[config.mk]
export PLATFORM = ihp-sg13g2
export DESIGN_NAME = rr_priority_arbiter
export DESIGN_NICKNAME = d
export VERILOG_FILES = /design/src/rtl/rr_priority_arbiter.sv
export SDC_FILE = /design/constraint.sdc
export NUM_CORES = 1
export LEC_CHECK = 0
export ABC_AREA = 1
export BUFFER_PORTS_ARGS = -buffer_cell sg13g2_buf_1
export CELL_PAD_IN_SITES_DETAIL_PLACEMENT = 1
export CELL_PAD_IN_SITES_GLOBAL_PLACEMENT = 2
export CORE_MARGIN = 25
export CORE_UTILIZATION = 36
export DETAILED_ROUTE_END_ITERATION = 8
export MAX_ROUTING_LAYER = Metal4
export PLACE_DENSITY = 0.82
export SLEW_MARGIN = 20
export SYNTH_ARGS = -nofsm -noshare
export SYNTH_HDL_FRONTEND = slang
export SYNTH_SLANG_ARGS = --single-unit
[constraint.sdc]
create_clock -name clk -period 3.7 [get_ports clk]
set_clock_uncertainty 0.15 [all_clocks]
set_input_delay 0.74 -clock clk [delete_from_list [all_inputs] [get_ports clk]]
set_output_delay 0.74 -clock clk [all_outputs]
set_load 0.01 [all_outputs]
[src/rtl/rr_priority_arbiter.sv]
// Registered N-way arbiter: fixed priority or round-robin with an optional
// hold limit that forces rotation when other requesters are waiting.
module rr_priority_arbiter #(
  parameter int N        = 8,
  parameter int IDXW     = $clog2(N),
  parameter int RR_MODE  = 1,
  parameter int MAX_HOLD = 4,
  localparam int HW      = (MAX_HOLD > 0) ? $clog2(MAX_HOLD + 1) : 1
) (
  input  logic            clk,
  input  logic            rst_n,
  input  logic [N-1:0]    req,
  output logic [N-1:0]    gnt,
  output logic [IDXW-1:0] gnt_idx,
  output logic            gnt_valid,
  output logic [HW-1:0]   hold_cnt
);

  // state | meaning
  // IDLE  | no owner, gnt=0, gnt_idx=0, hold_cnt=0
  // GRANT | requester gnt_idx owns the resource for hold_cnt cycles
  localparam logic [0:0] IDLE  = 1'b0;
  localparam logic [0:0] GRANT = 1'b1;

  localparam int              HOLD_SAT = (MAX_HOLD > 0) ? MAX_HOLD : 1;
  localparam logic [HW-1:0]   HOLD_TOP = HW'(HOLD_SAT);
  localparam logic [IDXW:0]   N_W      = (IDXW + 1)'(N);
  localparam logic [IDXW-1:0] LAST_IDX = IDXW'(N - 1);

  logic [0:0]      state;
  logic [IDXW-1:0] last;
  logic [N-1:0]    arb_vec;
  logic            others;
  logic [IDXW-1:0] start;
  logic [IDXW:0]   sum;
  logic            found;
  logic [IDXW-1:0] win;
  logic            keep;

  logic [0:0]      state_n;
  logic [N-1:0]    gnt_n;
  logic [IDXW-1:0] idx_n;
  logic [HW-1:0]   hold_n;
  logic [IDXW-1:0] last_n;

  // Masking with the current grant excludes the owner on forced rotation and
  // is a no-op once the owner has dropped its request.
  always_comb begin
    arb_vec = req & ~gnt;
    others  = |arb_vec;
    if (RR_MODE != 0) start = (last == LAST_IDX) ? '0 : last + 1'b1;
    else              start = '0;
    found = 1'b0;
    win   = '0;
    sum   = '0;
    for (int k = 0; k < N; k++) begin
      sum = {1'b0, start} + (IDXW + 1)'(k);
      if (sum >= N_W) sum = sum - N_W;
      if (!found && arb_vec[sum[IDXW-1:0]]) begin
        found = 1'b1;
        win   = sum[IDXW-1:0];
      end
    end
  end

  always_comb begin
    keep = 1'b0;
    if (state == GRANT && req[gnt_idx]) begin
      if (RR_MODE == 0 || MAX_HOLD == 0 || hold_cnt < HOLD_TOP || !others)
        keep = 1'b1;
    end
  end

  always_comb begin
    state_n = state;
    gnt_n   = gnt;
    idx_n   = gnt_idx;
    hold_n  = hold_cnt;
    last_n  = last;
    if (keep) begin
      if (hold_cnt != HOLD_TOP) hold_n = hold_cnt + 1'b1;
    end else if (found) begin
      state_n    = GRANT;
      gnt_n      = '0;
      gnt_n[win] = 1'b1;
      idx_n      = win;
      hold_n     = HW'(1);
      last_n     = win;
    end else begin
      state_n = IDLE;
      gnt_n   = '0;
      idx_n   = '0;
      hold_n  = '0;
    end
  end

  always_ff @(posedge clk) begin
    if (!rst_n) begin
      state    <= IDLE;
      gnt      <= '0;
      gnt_idx  <= '0;
      hold_cnt <= '0;
      last     <= LAST_IDX;
    end else begin
      state    <= state_n;
      gnt      <= gnt_n;
      gnt_idx  <= idx_n;
      hold_cnt <= hold_n;
      last     <= last_n;
    end
  end

  assign gnt_valid = (state == GRANT);

endmodule

=== After elaboration in Yosys (flattened, before gate mapping) ===
Cells that the tools add are included.

* Word-level logic and storage cells: 121
* Output and inout bits: 15
* Input bits: 10
* Register bits: 18

* Reductions and logical operators: 20
* Magnitude comparators: 20
* Muxes and demuxes: 53
* Add/sub/neg operators: 17
* Bitwise operators: 3
* Equality and inequality tests: 3

{| class="wikitable"
|+ Operators by type and width
! kind !! count
|-
| $mux 3 || 20
|-
| $lt 3x4->1 const B || 10
|-
| $ge 4x4->1 const B || 7
|-
| $bmux 1 s3 || 9
|-
| $sub 3x1->3 const B || 8
|-
| $mux 1 || 22
|-
| $add 3x3->4 const B || 4
|-
| $logic_and 1x1->1 || 9
|-
| $add 3x2->4 const B || 2
|-
| $and 8x8->8 || 1
|-
| $logic_not 1->1 || 8
|-
| $mux 8 || 1
|-
| $not 8->8 || 1
|-
| $reduce_or 8->1 || 1
|-
| $add 3x1->3 const B || 2
|-
| $add 3x1->4 const B || 1
|-
| $ge 3x4->1 const B || 1
|-
| $demux 1 s3 || 1
|-
| $eq 3x3->1 const B || 1
|-
| $ge 3x1->1 const B || 1
|-
| $lt 3x3->1 const B || 1
|-
| $ne 3x3->1 const B || 1
|-
| $ne 2x1->1 const B || 1
|-
| $reduce_and 2->1 || 1
|-
| 2 further kinds || 2
|}

=== Depth between registers and ports, before layout ===
Gate-level depths: netlist (run 1).

* Depth in word-level cells: 33
* Depth in mapped cells: 17

=== Worst setup path before layout (run 1) ===
OpenSTA, ideal clock, no wires.

* Path kind: input to register
* Start: input req[4]
* End: register gnt[1]
* Setup time: 0.119 ns
* Data required time: 3.431 ns
* Data arrival time: 1.844 ns
* Stages: 17
* Slack: 1.588 ns
* Path buffers: 0
* Path through: inv_1 > nor2_1 > nand2_1 > nand3_1 > nand2_1 > nor2_1 > nor2_1 > nand2_2 > nor2_2 > nand3_1 > nor3_1 > nor2b_1 > nand2_1 > nand3_1 > nor2_2 > nand2_1 > nand2_1

* Longest elaborated chain between the ends: 30
* Elaborated cells between the ends (all ways): 61
* Classes of those cells: order compare (2); mux (39); bitwise (1); reduce/logical (19)

{| class="wikitable"
|+ Ends and longest elaborated chain
! item !! RTL line !! source
|-
| start: declaration || 12 || <nowiki>input logic [N-1:0] req,</nowiki>
|-
| $and 8x8->8 || 49 || <nowiki>arb_vec = req & ~gnt;</nowiki>
|-
| $bmux 1 s3 || 59 || <nowiki>if (!found && arb_vec[sum[IDXW-1:0]]) begin</nowiki>
|-
| $mux 1 (implied by the code) || 59 ||
|-
| $mux 1 || 59 ||
|-
| $logic_not 1->1 || 59 ||
|-
| $logic_and 1x1->1 || 59 ||
|-
| $mux 1 || 59 ||
|-
| $logic_not 1->1 || 59 ||
|-
| [14 not listed] || - ||
|-
| $logic_not 1->1 || 59 ||
|-
| $logic_and 1x1->1 || 59 ||
|-
| $mux 3 || 59 ||
|-
| $lt 3x4->1 (implied by the code) / $ge 3x1->1 (equally long branches) || 85 || <nowiki>gnt_n[win] = 1'b1;</nowiki>
|-
| $logic_and 1x1->1 (implied by the code) || 85 ||
|-
| $mux 1 (implied by the code) || 85 ||
|-
| $demux 1 s3 || 85 ||
|-
| $mux 8 || 82 || <nowiki>end else if (found) begin</nowiki>
|-
| end signal: assignment || 106 || <nowiki>gnt <= gnt_n;</nowiki>
|-
| end: declaration || 13 || <nowiki>output logic [N-1:0] gnt,</nowiki>
|}

Several ways; a longest one is shown, not always the timed one. The select of a mux whose other input is x is not followed.
A chain may end at the register's enable or synchronous reset.

=== Final worst setup path (run 1) ===
* Start: input req[4]
* End: register gnt[4]

Same word-level chain as after synthesis.

==> reports/metrics.csv, run 1 <==
stage,metric,value,unit
worst_setup_path,max_stage_delay,190,ps
grt,antenna_found_initial,0,
drt,drtPass1Iterations,4,
worst_setup_path,cp_slowest_cell,nor3_1,
clock_tree,cts_setup_buffers,0,
sta,rsz0062_at_grt,false,
status,outcome,"finished, final reports clean",
sta,finalCritPeriodShare,63.2,%
sta,slew_headroom,85.6,%
die,die_area,19500,sq um
placement,port_buffers,24,
clock_tree,clock_sinks,18,
worst_setup_path,critPathCapture,gnt[4],
worst_setup_path,critPathLaunchType,primary input,
drt,via_per_inst,5.39,
sta,min_period,2340,ps
finish,layout_common_cells,"nand2_1, nand3_1, inv_1, nor2_1, buf_1",
clock_tree,post_cts_resized,0,
hold_path,hold_path_class,reg2reg,
run,maxCapViolCount,0,
synth,ys_ff_latch,18,
sta,clock.fmax,427,MHz
drt,routedWlPerCell,22.6,um
sta,final_max_slew_viol_count,0,
clock_tree,htree_levels,2,
synth,synthCells,266,
grt,grt_pass1_wl,11.9,mm
worst_setup_path,reg2reg_from,last[0],
grt,grt_max_degree,9,
die,io-pin-count,25,
synth,ys.flop_type,dfrbpq_1,
worst_setup_path,r2r_cells,15,
grt,first_global_vias,1926,
worst_setup_path,r2r_end,gnt[4],
placement,gp_congestion,0.569,
drt,drc,0,
synth,ys_warn_count,1,
die,tap_cells,0,
worst_setup_path,cp.depth,18,
clock_tree,cts_made_buffers,5,
worst_setup_path,critical_path.startpoint,req[4],
die,dieHeight,140,um
synth,synth_area,2890,sq um
worst_setup_path,crit_required,3620,ps
die,start_util,37.4,%
drt,vias,1708,
clock_tree,clkTransAtPathRegs,40,ps
worst_setup_path,r2r_slack,1400,ps
drt,routed_wl,7.17,mm
synth,seq_area_frac_synth,30.5,%
worst_setup_path,crit_type,in2reg,
worst_setup_path,critPathTopFamily,simple AND/OR/NAND/NOR gates,
finish,antennaDiodeCount,0,
sta,finalHoldViolCount,0,
finish,final-seq-area,882,sq um
worst_setup_path,arrival,2260,ps
grt,overflow,0,
drt,ant_nets,0,
worst_setup_path,path_max_fanout,4,
drt,drt_iter0_drc,80,
finish,drive_gt1_share,4.42,%
synth,ys_types,23,
finish,syn_to_final_growth,12.8,%
clock_tree,cts-root-buf,buf_4,
clock_tree,clk-insertion-delay-late,190,ps
sta,tightestPinTransition,361,ps
finish,num-fill-cells,640,
sta,drv_fanout,0,
worst_setup_path,end_kind,register,
worst_setup_path,worst-path-buf-inv,2,
clock_tree,cts_tree,done,
sta,setup_violations,0,
clock_tree,clockBufferDepth,2,
finish,layout_commonest_cell,nand2_1,
synth,syn_avg_cell_area,10.9,sq um
finish,multi_input_area,1740,sq um
die,die_w,140,um
worst_setup_path,cp_cell_sequence,buf_1 > inv_1 > nor2_1 > nand2_1 > nand3_1 > nand2_1 > nor2_1 > nor2_1 > nand2_2 > nor3_2 > nand2_1 > nand2_1 > nor2b_1 > nand2_1 > nor2b_1 > nor3_1 > nand2_1 > nand2_1,
placement,dp_hpwl,6.24,mm
die,row_count,23,
sta,totalNegativeSetupSlack,0,ps
die,core,7720,sq um
finish,fin_nets,327,
clock_tree,hold_buffers,0,
grt,grt.total_usage,7.35,%
worst_setup_path,path_common_cell,nand2_1,
## how the worst min path moves through the flow
| stage | start | endpoint | cells past startpoint | slack, ps |
|---|---|---|---|---|
| 2_1_floorplan | gnt[4] | gnt[4] | 2 | 160 |
| 3_3_place_gp | gnt[4] | gnt[4] | 2 | 160 |
| 4_1_cts | gnt[4] | gnt[4] | 2 | 170 |
| 5_1_grt | gnt[4] | gnt[4] | 2 | 210 |
| 3_5_place_dp | gnt[4] | gnt[4] | 2 | 160 |
| 6_report | gnt[4] | gnt[4] | 2 | 170 |
## Yosys cell counts, types with 3 or more instances
master,count,area share [%]
inv_1,34,6.4
nand3_1,46,14
dfrbpq_1,18,31
nand2_1,74,19
a21oi_1,16,5.0
xnor2_1,3,1.5
nor2_2,5,1.9
nor2b_1,5,1.6
o21ai_1,10,3.1
nor3_1,6,1.9
nor2_1,33,8.3
## stage by stage
step / util (%) / hold WS, ps / setup WS (ps) / std cells / instance area [sq um]
6_report: 42.2 / 170 / 1360 / 317 / 3260
5_1_grt: 42.2 / 208 / 1130 / 317 / 3260
3_5_place_dp: 41.1 / 160 / 1160 / 310 / 3170
4_1_cts: 42.2 / 174 / 1350 / 317 / 3260
3_3_place_gp: 41.1 / 159 / 1160 / 310 / 3170
2_1_floorplan: - / 159 / 1590 / 283 / 3010
## metal layers
layer   global-route usage [%]  routed length, um
Metal5                       -                  0
Metal4                       0                 24
Metal3                    7.36               2800
Metal2                    14.7               4350
## worst register-to-register path, stage by stage (launching register included)
cell and delay (ps):
dfrbpq_1 200, buf_1 160, xnor2_1 340, inv_2 170, nand2_1 100, a21oi_1 100, nor2_1 140, inv_1 100
nand2_1 60, nand2_1 70, nor2b_1 70, nand2_1 70, nor2b_1 100, nor3_1 190, nand2_1 110, nand2_1 50
## cell families (layout without fill, tap and decap cells)
family                 Yosys count  count (layout)  share of synthesized area [%]
AO/OA/AOI/OAI                   27              27                           8.54
buffers and inverters           39              73                           8.86
AND/OR/NAND/NOR                177             177                           49.8
other                            1              18                          0.251
flip-flops                      18              18                           30.5
XOR/XNOR                         4               4                           2.01
## registers in the layout, indices dropped and copies added (netlist names)
register   flops
hold_cnt       3
gnt            8
last           3
gnt_valid      1
gnt_idx        3
## cell type report
class                           instances  area share [%]
Sequential cell                        18            27.1
Timing Repair Buffer                   31            6.91
Tie cell                               18            4.01
Multi-Input combinational cell        208            53.5
Clock inverter                          2           0.334
Inverter                               35            5.91
Clock buffer                            5            2.23
Power of run 1 is left out: the tool's default activity adds up to more than one toggle a clock period on the data nets, which glitch-free logic cannot reach.
==> run 2, diff against run 1 <==
--- a/config.mk
+++ b/config.mk
@@ -10,10 +10,10 @@
 export CELL_PAD_IN_SITES_DETAIL_PLACEMENT = 1
 export CELL_PAD_IN_SITES_GLOBAL_PLACEMENT = 2
 export CORE_MARGIN = 25
-export CORE_UTILIZATION = 36
+export CORE_UTILIZATION = 34
 export DETAILED_ROUTE_END_ITERATION = 8
 export MAX_ROUTING_LAYER = Metal4
-export PLACE_DENSITY = 0.82
+export PLACE_DENSITY = 0.78
 export SLEW_MARGIN = 20
 export SYNTH_ARGS = -nofsm -noshare
 export SYNTH_HDL_FRONTEND = slang
==> constraint.sdc (replaced) <==
create_clock -name clk -period 2.4 [get_ports clk]
set_clock_uncertainty 0.15 [all_clocks]
set_input_delay 0.48 -clock clk [delete_from_list [all_inputs] [get_ports clk]]
set_output_delay 0.48 -clock clk [all_outputs]
set_load 0.01 [all_outputs]
==> run 2 against run 1 <==
  * Cell area grew 1.7%
  * Core utilization shrank 0.64 points
  * Via count grew 0.82%
  * Hold slack lost 2.9 ps
  * Setup slack lost 1100 ps
  * Routed wire length grew 0.78%
  * Clock-buffer cell count is the same
  * First-iteration DRC count shrank 15%
  * Highest routed layer unchanged
==> reports/metrics.csv, run 2 (synthesized netlist as in run 1, its figures left out) <==
stage,metric,value,unit
status,outcome,"finished, final reports clean",
sta,rsz0062_at_grt,false,
grt,overflow,0,
sta,final_max_slew_viol_count,0,
placement,port_buffers,24,
placement,gp_congestion,0.581,
hold_path,holdPathStages,2,
sta,finalHoldViolCount,0,
worst_setup_path,cp.depth,16,
finish,design_area,3310,sq um
worst_setup_path,arrival,2020,ps
sta,clock.fmax,476,MHz
finish,layout_common_cells,"nand2_1, nand3_1, inv_1, nor2_1, buf_1",
sta,finalCritPeriodShare,87.4,%
drt,drc,0,
worst_setup_path,critPathLaunchType,register,
die,die_area,20200,sq um
finish,layout_commonest_cell,nand2_1,
run,maxCapViolCount,0,
sta,drv_fanout,0,
clock_tree,hold_buffers,0,
clock_tree,cts-root-buf,buf_4,
worst_setup_path,critPathTopFamily,simple AND/OR/NAND/NOR gates,
sta,setup_violations,0,
clock_tree,htree_levels,2,
clock_tree,cts_tree,done,
drt,ant_nets,0,
finish,drive_gt1_share,6.21,%
worst_setup_path,r2r_cells,16,
grt,antenna_found_initial,0,
worst_setup_path,cp_cell_sequence,buf_2 > buf_1 > nand3_1 > nand3_1 > nand2_1 > nor2_1 > nor2_1 > nand2_2 > nor3_2 > nand2_1 > nand2_1 > o21ai_1 > nand2_1 > nor2_1 > nand2_1 > nand2_1,
worst_setup_path,end_kind,register,
worst_setup_path,path_max_fanout,7,
finish,regMostFlops,gnt,
drt,drt_iter0_drc,68,
finish,largest_register_ffs,8,
sta,tightestPinTransition,231,ps
die,io-pin-count,25,
hold_path,hold_path_class,reg2reg,
grt,grt.total_usage,7.35,%
worst_setup_path,path_common_cell,nand2_1,
die,start_util,36.2,%
die,die_w,142,um
drt,via_per_inst,5.35,
placement,dpl.cell_count,313,
placement,dpl_cell_area,3200,sq um
grt,grt_max_degree,9,
clock_tree,clkTransAtPathRegs,40,ps
drt,routedWlPerCell,22.5,um
clock_tree,clockBufferDepth,2,
finish,antennaDiodeCount,0,
clock_tree,clk-insertion-delay-late,180,ps
placement,dp_hpwl,6.39,mm
drt,vias,1722,
worst_setup_path,crit_required,2320,ps
sta,slew_headroom,90.8,%
sta,totalNegativeSetupSlack,0,ps
clock_tree,clock_sinks,18,
finish,final_cells,322,
clock_tree,cts_made_buffers,5,
drt,routed_wl,7.23,mm
die,dieHeight,142,um
die,core,7970,sq um
die,row_count,23,
die,tap_cells,0,
grt,first_global_vias,1984,
worst_setup_path,crit_type,reg2reg,
worst_setup_path,max_stage_delay,230,ps
worst_setup_path,cp_slowest_cell,dfrbpq_1,
grt,grt_pass1_wl,12.0,mm
drt,drtPass1Iterations,4,
worst_setup_path,worst-path-buf-inv,2,
finish,syn_to_final_growth,14.6,%
finish,fin_nets,332,
sta,min_period,2100,ps
## run 2: what timing repair did
action / 4_1_cts / 5_1_grt
gates resized for setup: 0 / 3
endpoints found under the setup margin: 0 / 7
setup buffers: 0 / 2
## run 2: worst paths after layout
kind,start,end,slack (ps)
worst max-delay path,last[0],gnt[0],300
worst min-delay path,gnt_idx[1],gnt_idx[1],170
worst max register to register,last[0],gnt[0],300
worst min register to register,gnt_idx[1],gnt_idx[1],170
## run 2: cell type report
type	instances	area, sq um
repair buffers	36	267
multi-input cells	208	1750
inverters	35	194
flip-flops and latches	18	882
clock buffers	5	72.6
fillers	660	4660
clock inverters	2	10.9
tie cells	18	131
## run 2: per-layer routing
metal,track usage [%],wire (um)
Metal5,-,0
Metal3,7.93,2960
Metal2,13.9,4240
Metal4,0,32
## run 2: per-stage QoR
step,hold slack (ps),util [%],setup slack (ps)
2_1_floorplan,159,-,548
3_3_place_gp,161,40.2,125
3_5_place_dp,162,40.2,105
4_1_cts,174,41.2,206
5_1_grt,190,41.5,20.4
6_report,167,41.5,301
## run 2: worst reg2reg max path, delay by kind of cell (launching register included)
family	cells	stage delay, ps
buffers and inverters	2	290
AO/OA/AOI/OAI	1	190
flip-flops	1	230
AND/OR/NAND/NOR	13	1140
Power of run 2 is left out for the same reason.
==> run 3, diff against run 2 <==
--- a/config.mk
+++ b/config.mk
@@ -11,6 +11,7 @@
 export CELL_PAD_IN_SITES_GLOBAL_PLACEMENT = 2
 export CORE_MARGIN = 25
 export CORE_UTILIZATION = 34
+export CTS_CLUSTER_DIAMETER = 100
 export DETAILED_ROUTE_END_ITERATION = 8
 export MAX_ROUTING_LAYER = Metal4
 export PLACE_DENSITY = 0.78
==> constraint.sdc (replaced) <==
create_clock -name clk -period 2.4 [get_ports clk]
set_clock_uncertainty 0.15 [all_clocks]
set_input_delay 0.6 -clock clk [delete_from_list [all_inputs] [get_ports clk]]
set_output_delay 0.6 -clock clk [all_outputs]
set_load 0.01 [all_outputs]
==> run 3 against run 2 <==
  * Sequential cell count did not move
  * Fmax shrank 3.2%
  * Setup slack got worse by 70 ps
  * Sequential share of layout area is 0.65 points lower
  * Hold slack improved by 5.7 ps
  * Critical path depth increased by 3
  * Die area did not move
  * Global-route usage fell by 0.13 points
  * Highest routed layer unchanged
==> reports/metrics.csv, run 3 (synthesized netlist as in run 1, its figures left out) <==
stage,metric,value,unit
status,outcome,"finished, final reports clean",
clock_tree,clk-insertion-delay-late,190,ps
die,die_w,142,um
worst_setup_path,max_stage_delay,130,ps
finish,largest_register_ffs,8,
finish,num-fill-cells,667,
finish,regMostFlops,gnt,
drt,routed_wl,7.34,mm
worst_setup_path,arrival,2090,ps
sta,min_period,2170,ps
sta,tightestPinTransition,217,ps
hold_path,holdPathStages,2,
die,row_count,23,
die,core,7970,sq um
placement,dpl.cell_count,321,
drt,ant_nets,0,
finish,drive_gt1_share,5.69,%
die,io-pin-count,25,
sta,finalCritPeriodShare,90.4,%
die,die_area,20200,sq um
grt,overflow,0,
placement,dp_hpwl,6.33,mm
finish,fin_nets,344,
drt,vias,1783,
sta,slew_headroom,91.3,%
finish,antennaDiodeCount,0,
worst_setup_path,r2r_cells,18,
hold_path,holdPathEnd,gnt[4],
hold_path,min_from,gnt[4],
grt,grt_pass1_wl,11.8,mm
die,start_util,36.2,%
worst_setup_path,path_max_fanout,4,
sta,clock.fmax,461,MHz
clock_tree,cts_made_buffers,5,
grt,antenna_found_initial,0,
drt,routedWlPerCell,22.0,um
finish,final_cells,334,
run,maxCapViolCount,0,
sta,setup_violations,0,
drt,drtPass1Iterations,4,
clock_tree,htree_levels,2,
worst_setup_path,r2r_slack,250,ps
hold_path,hold_path_class,reg2reg,
grt,grt_max_degree,9,
die,dieHeight,142,um
clock_tree,clkTransAtPathRegs,40,ps
worst_setup_path,critPathLaunchType,primary input,
clock_tree,cts_tree,done,
worst_setup_path,cp_cell_sequence,buf_1 > inv_1 > nor2_1 > nand2_1 > nand3_1 > nand2_2 > nor2_1 > nor2_2 > nand2_2 > buf_1 > nor2_2 > nand3_1 > nor3_1 > nor2b_1 > nand2_1 > nand3_1 > nor2_2 > nand2_1 > nand2_1,
grt,first_global_vias,1946,
placement,port_buffers,24,
drt,drt_iter0_drc,68,
die,tap_cells,0,
finish,layout_commonest_cell,nand2_1,
drt,via_per_inst,5.34,
drt,drc,0,
placement,dpl_cell_area,3260,sq um
finish,syn_to_final_growth,17.5,%
clock_tree,cts-root-buf,buf_4,
worst_setup_path,r2r_end,gnt[7],
worst_setup_path,cp_slowest_cell,nand3_1,
worst_setup_path,path_common_cell,nand2_1,
finish,layout_common_cells,"nand2_1, nand3_1, buf_1, inv_1, nor2_1",
worst_setup_path,crit_type,in2reg,
placement,gp_congestion,0.572,
finish,design_area,3390,sq um
worst_setup_path,crit_required,2320,ps
clock_tree,clockBufferDepth,2,
grt,grt.total_usage,7.22,%
sta,finalHoldViolCount,0,
worst_setup_path,end_kind,register,
worst_setup_path,reg2reg_from,last[0],
sta,final_max_slew_viol_count,0,
sta,drv_fanout,0,
clock_tree,clock_sinks,18,
-- run 3: critical path, delay by kind of cell --
family	cells	cell delay (ps)
and+or+nand+nor	16	1300
buffers and inverters	3	180
-- run 3: worst max path at each step --
stage,start,endpoint,cells after the start
global placement,req[4],gnt[5],19
global route,req[4],gnt[5],19
detailed placement,req[4],gnt[7],19
floorplan,req[4],gnt[1],17
CTS,req[4],gnt[7],19
finish,req[4],gnt[7],19
-- run 3: timing repair --
item	CTS	global route
setup buffers	0	6
setup endpoints to repair	0	5
hold buffers	0	0
resized for setup	0	3
-- run 3: layout make-up --
cell class	instances	area (sq um)	area share (%)
Sequential cell	18	882	26.0
Tie cell	18	131	3.85
Clock buffer	5	72.6	2.14
Inverter	35	192	5.67
Clock inverter	2	10.9	0.321
Multi-Input combinational cell	208	1750	51.7
Timing Repair Buffer	48	352	10.4
-- run 3: stage by stage --
| stage | setup slack, ps | hold WS, ps | TNS [ps] | util (%) |
|---|---|---|---|---|
| after floorplan | 428 | 159 | 0 | - |
| after global placement | -11.4 | 160 | -17.4 | 40.9 |
| after detailed placement | -47.6 | 166 | -125 | 40.9 |
| after CTS | 150 | 178 | 0 | 41.9 |
| after global routing | -13.5 | 206 | -23.4 | 42.6 |
| final | 231 | 172 | 0 | 42.6 |
-- run 3: per-layer routing --
layer | wire [um] | vias to the layer above | GRT usage [%]
Metal1 | - | 982 | -
Metal2 | 4320 | 783 | 13.8
Metal3 | 2970 | 18 | 7.70
Metal4 | 52 | 0 | 0
Metal5 | 0 | - | -
Power of run 3 is left out for the same reason.
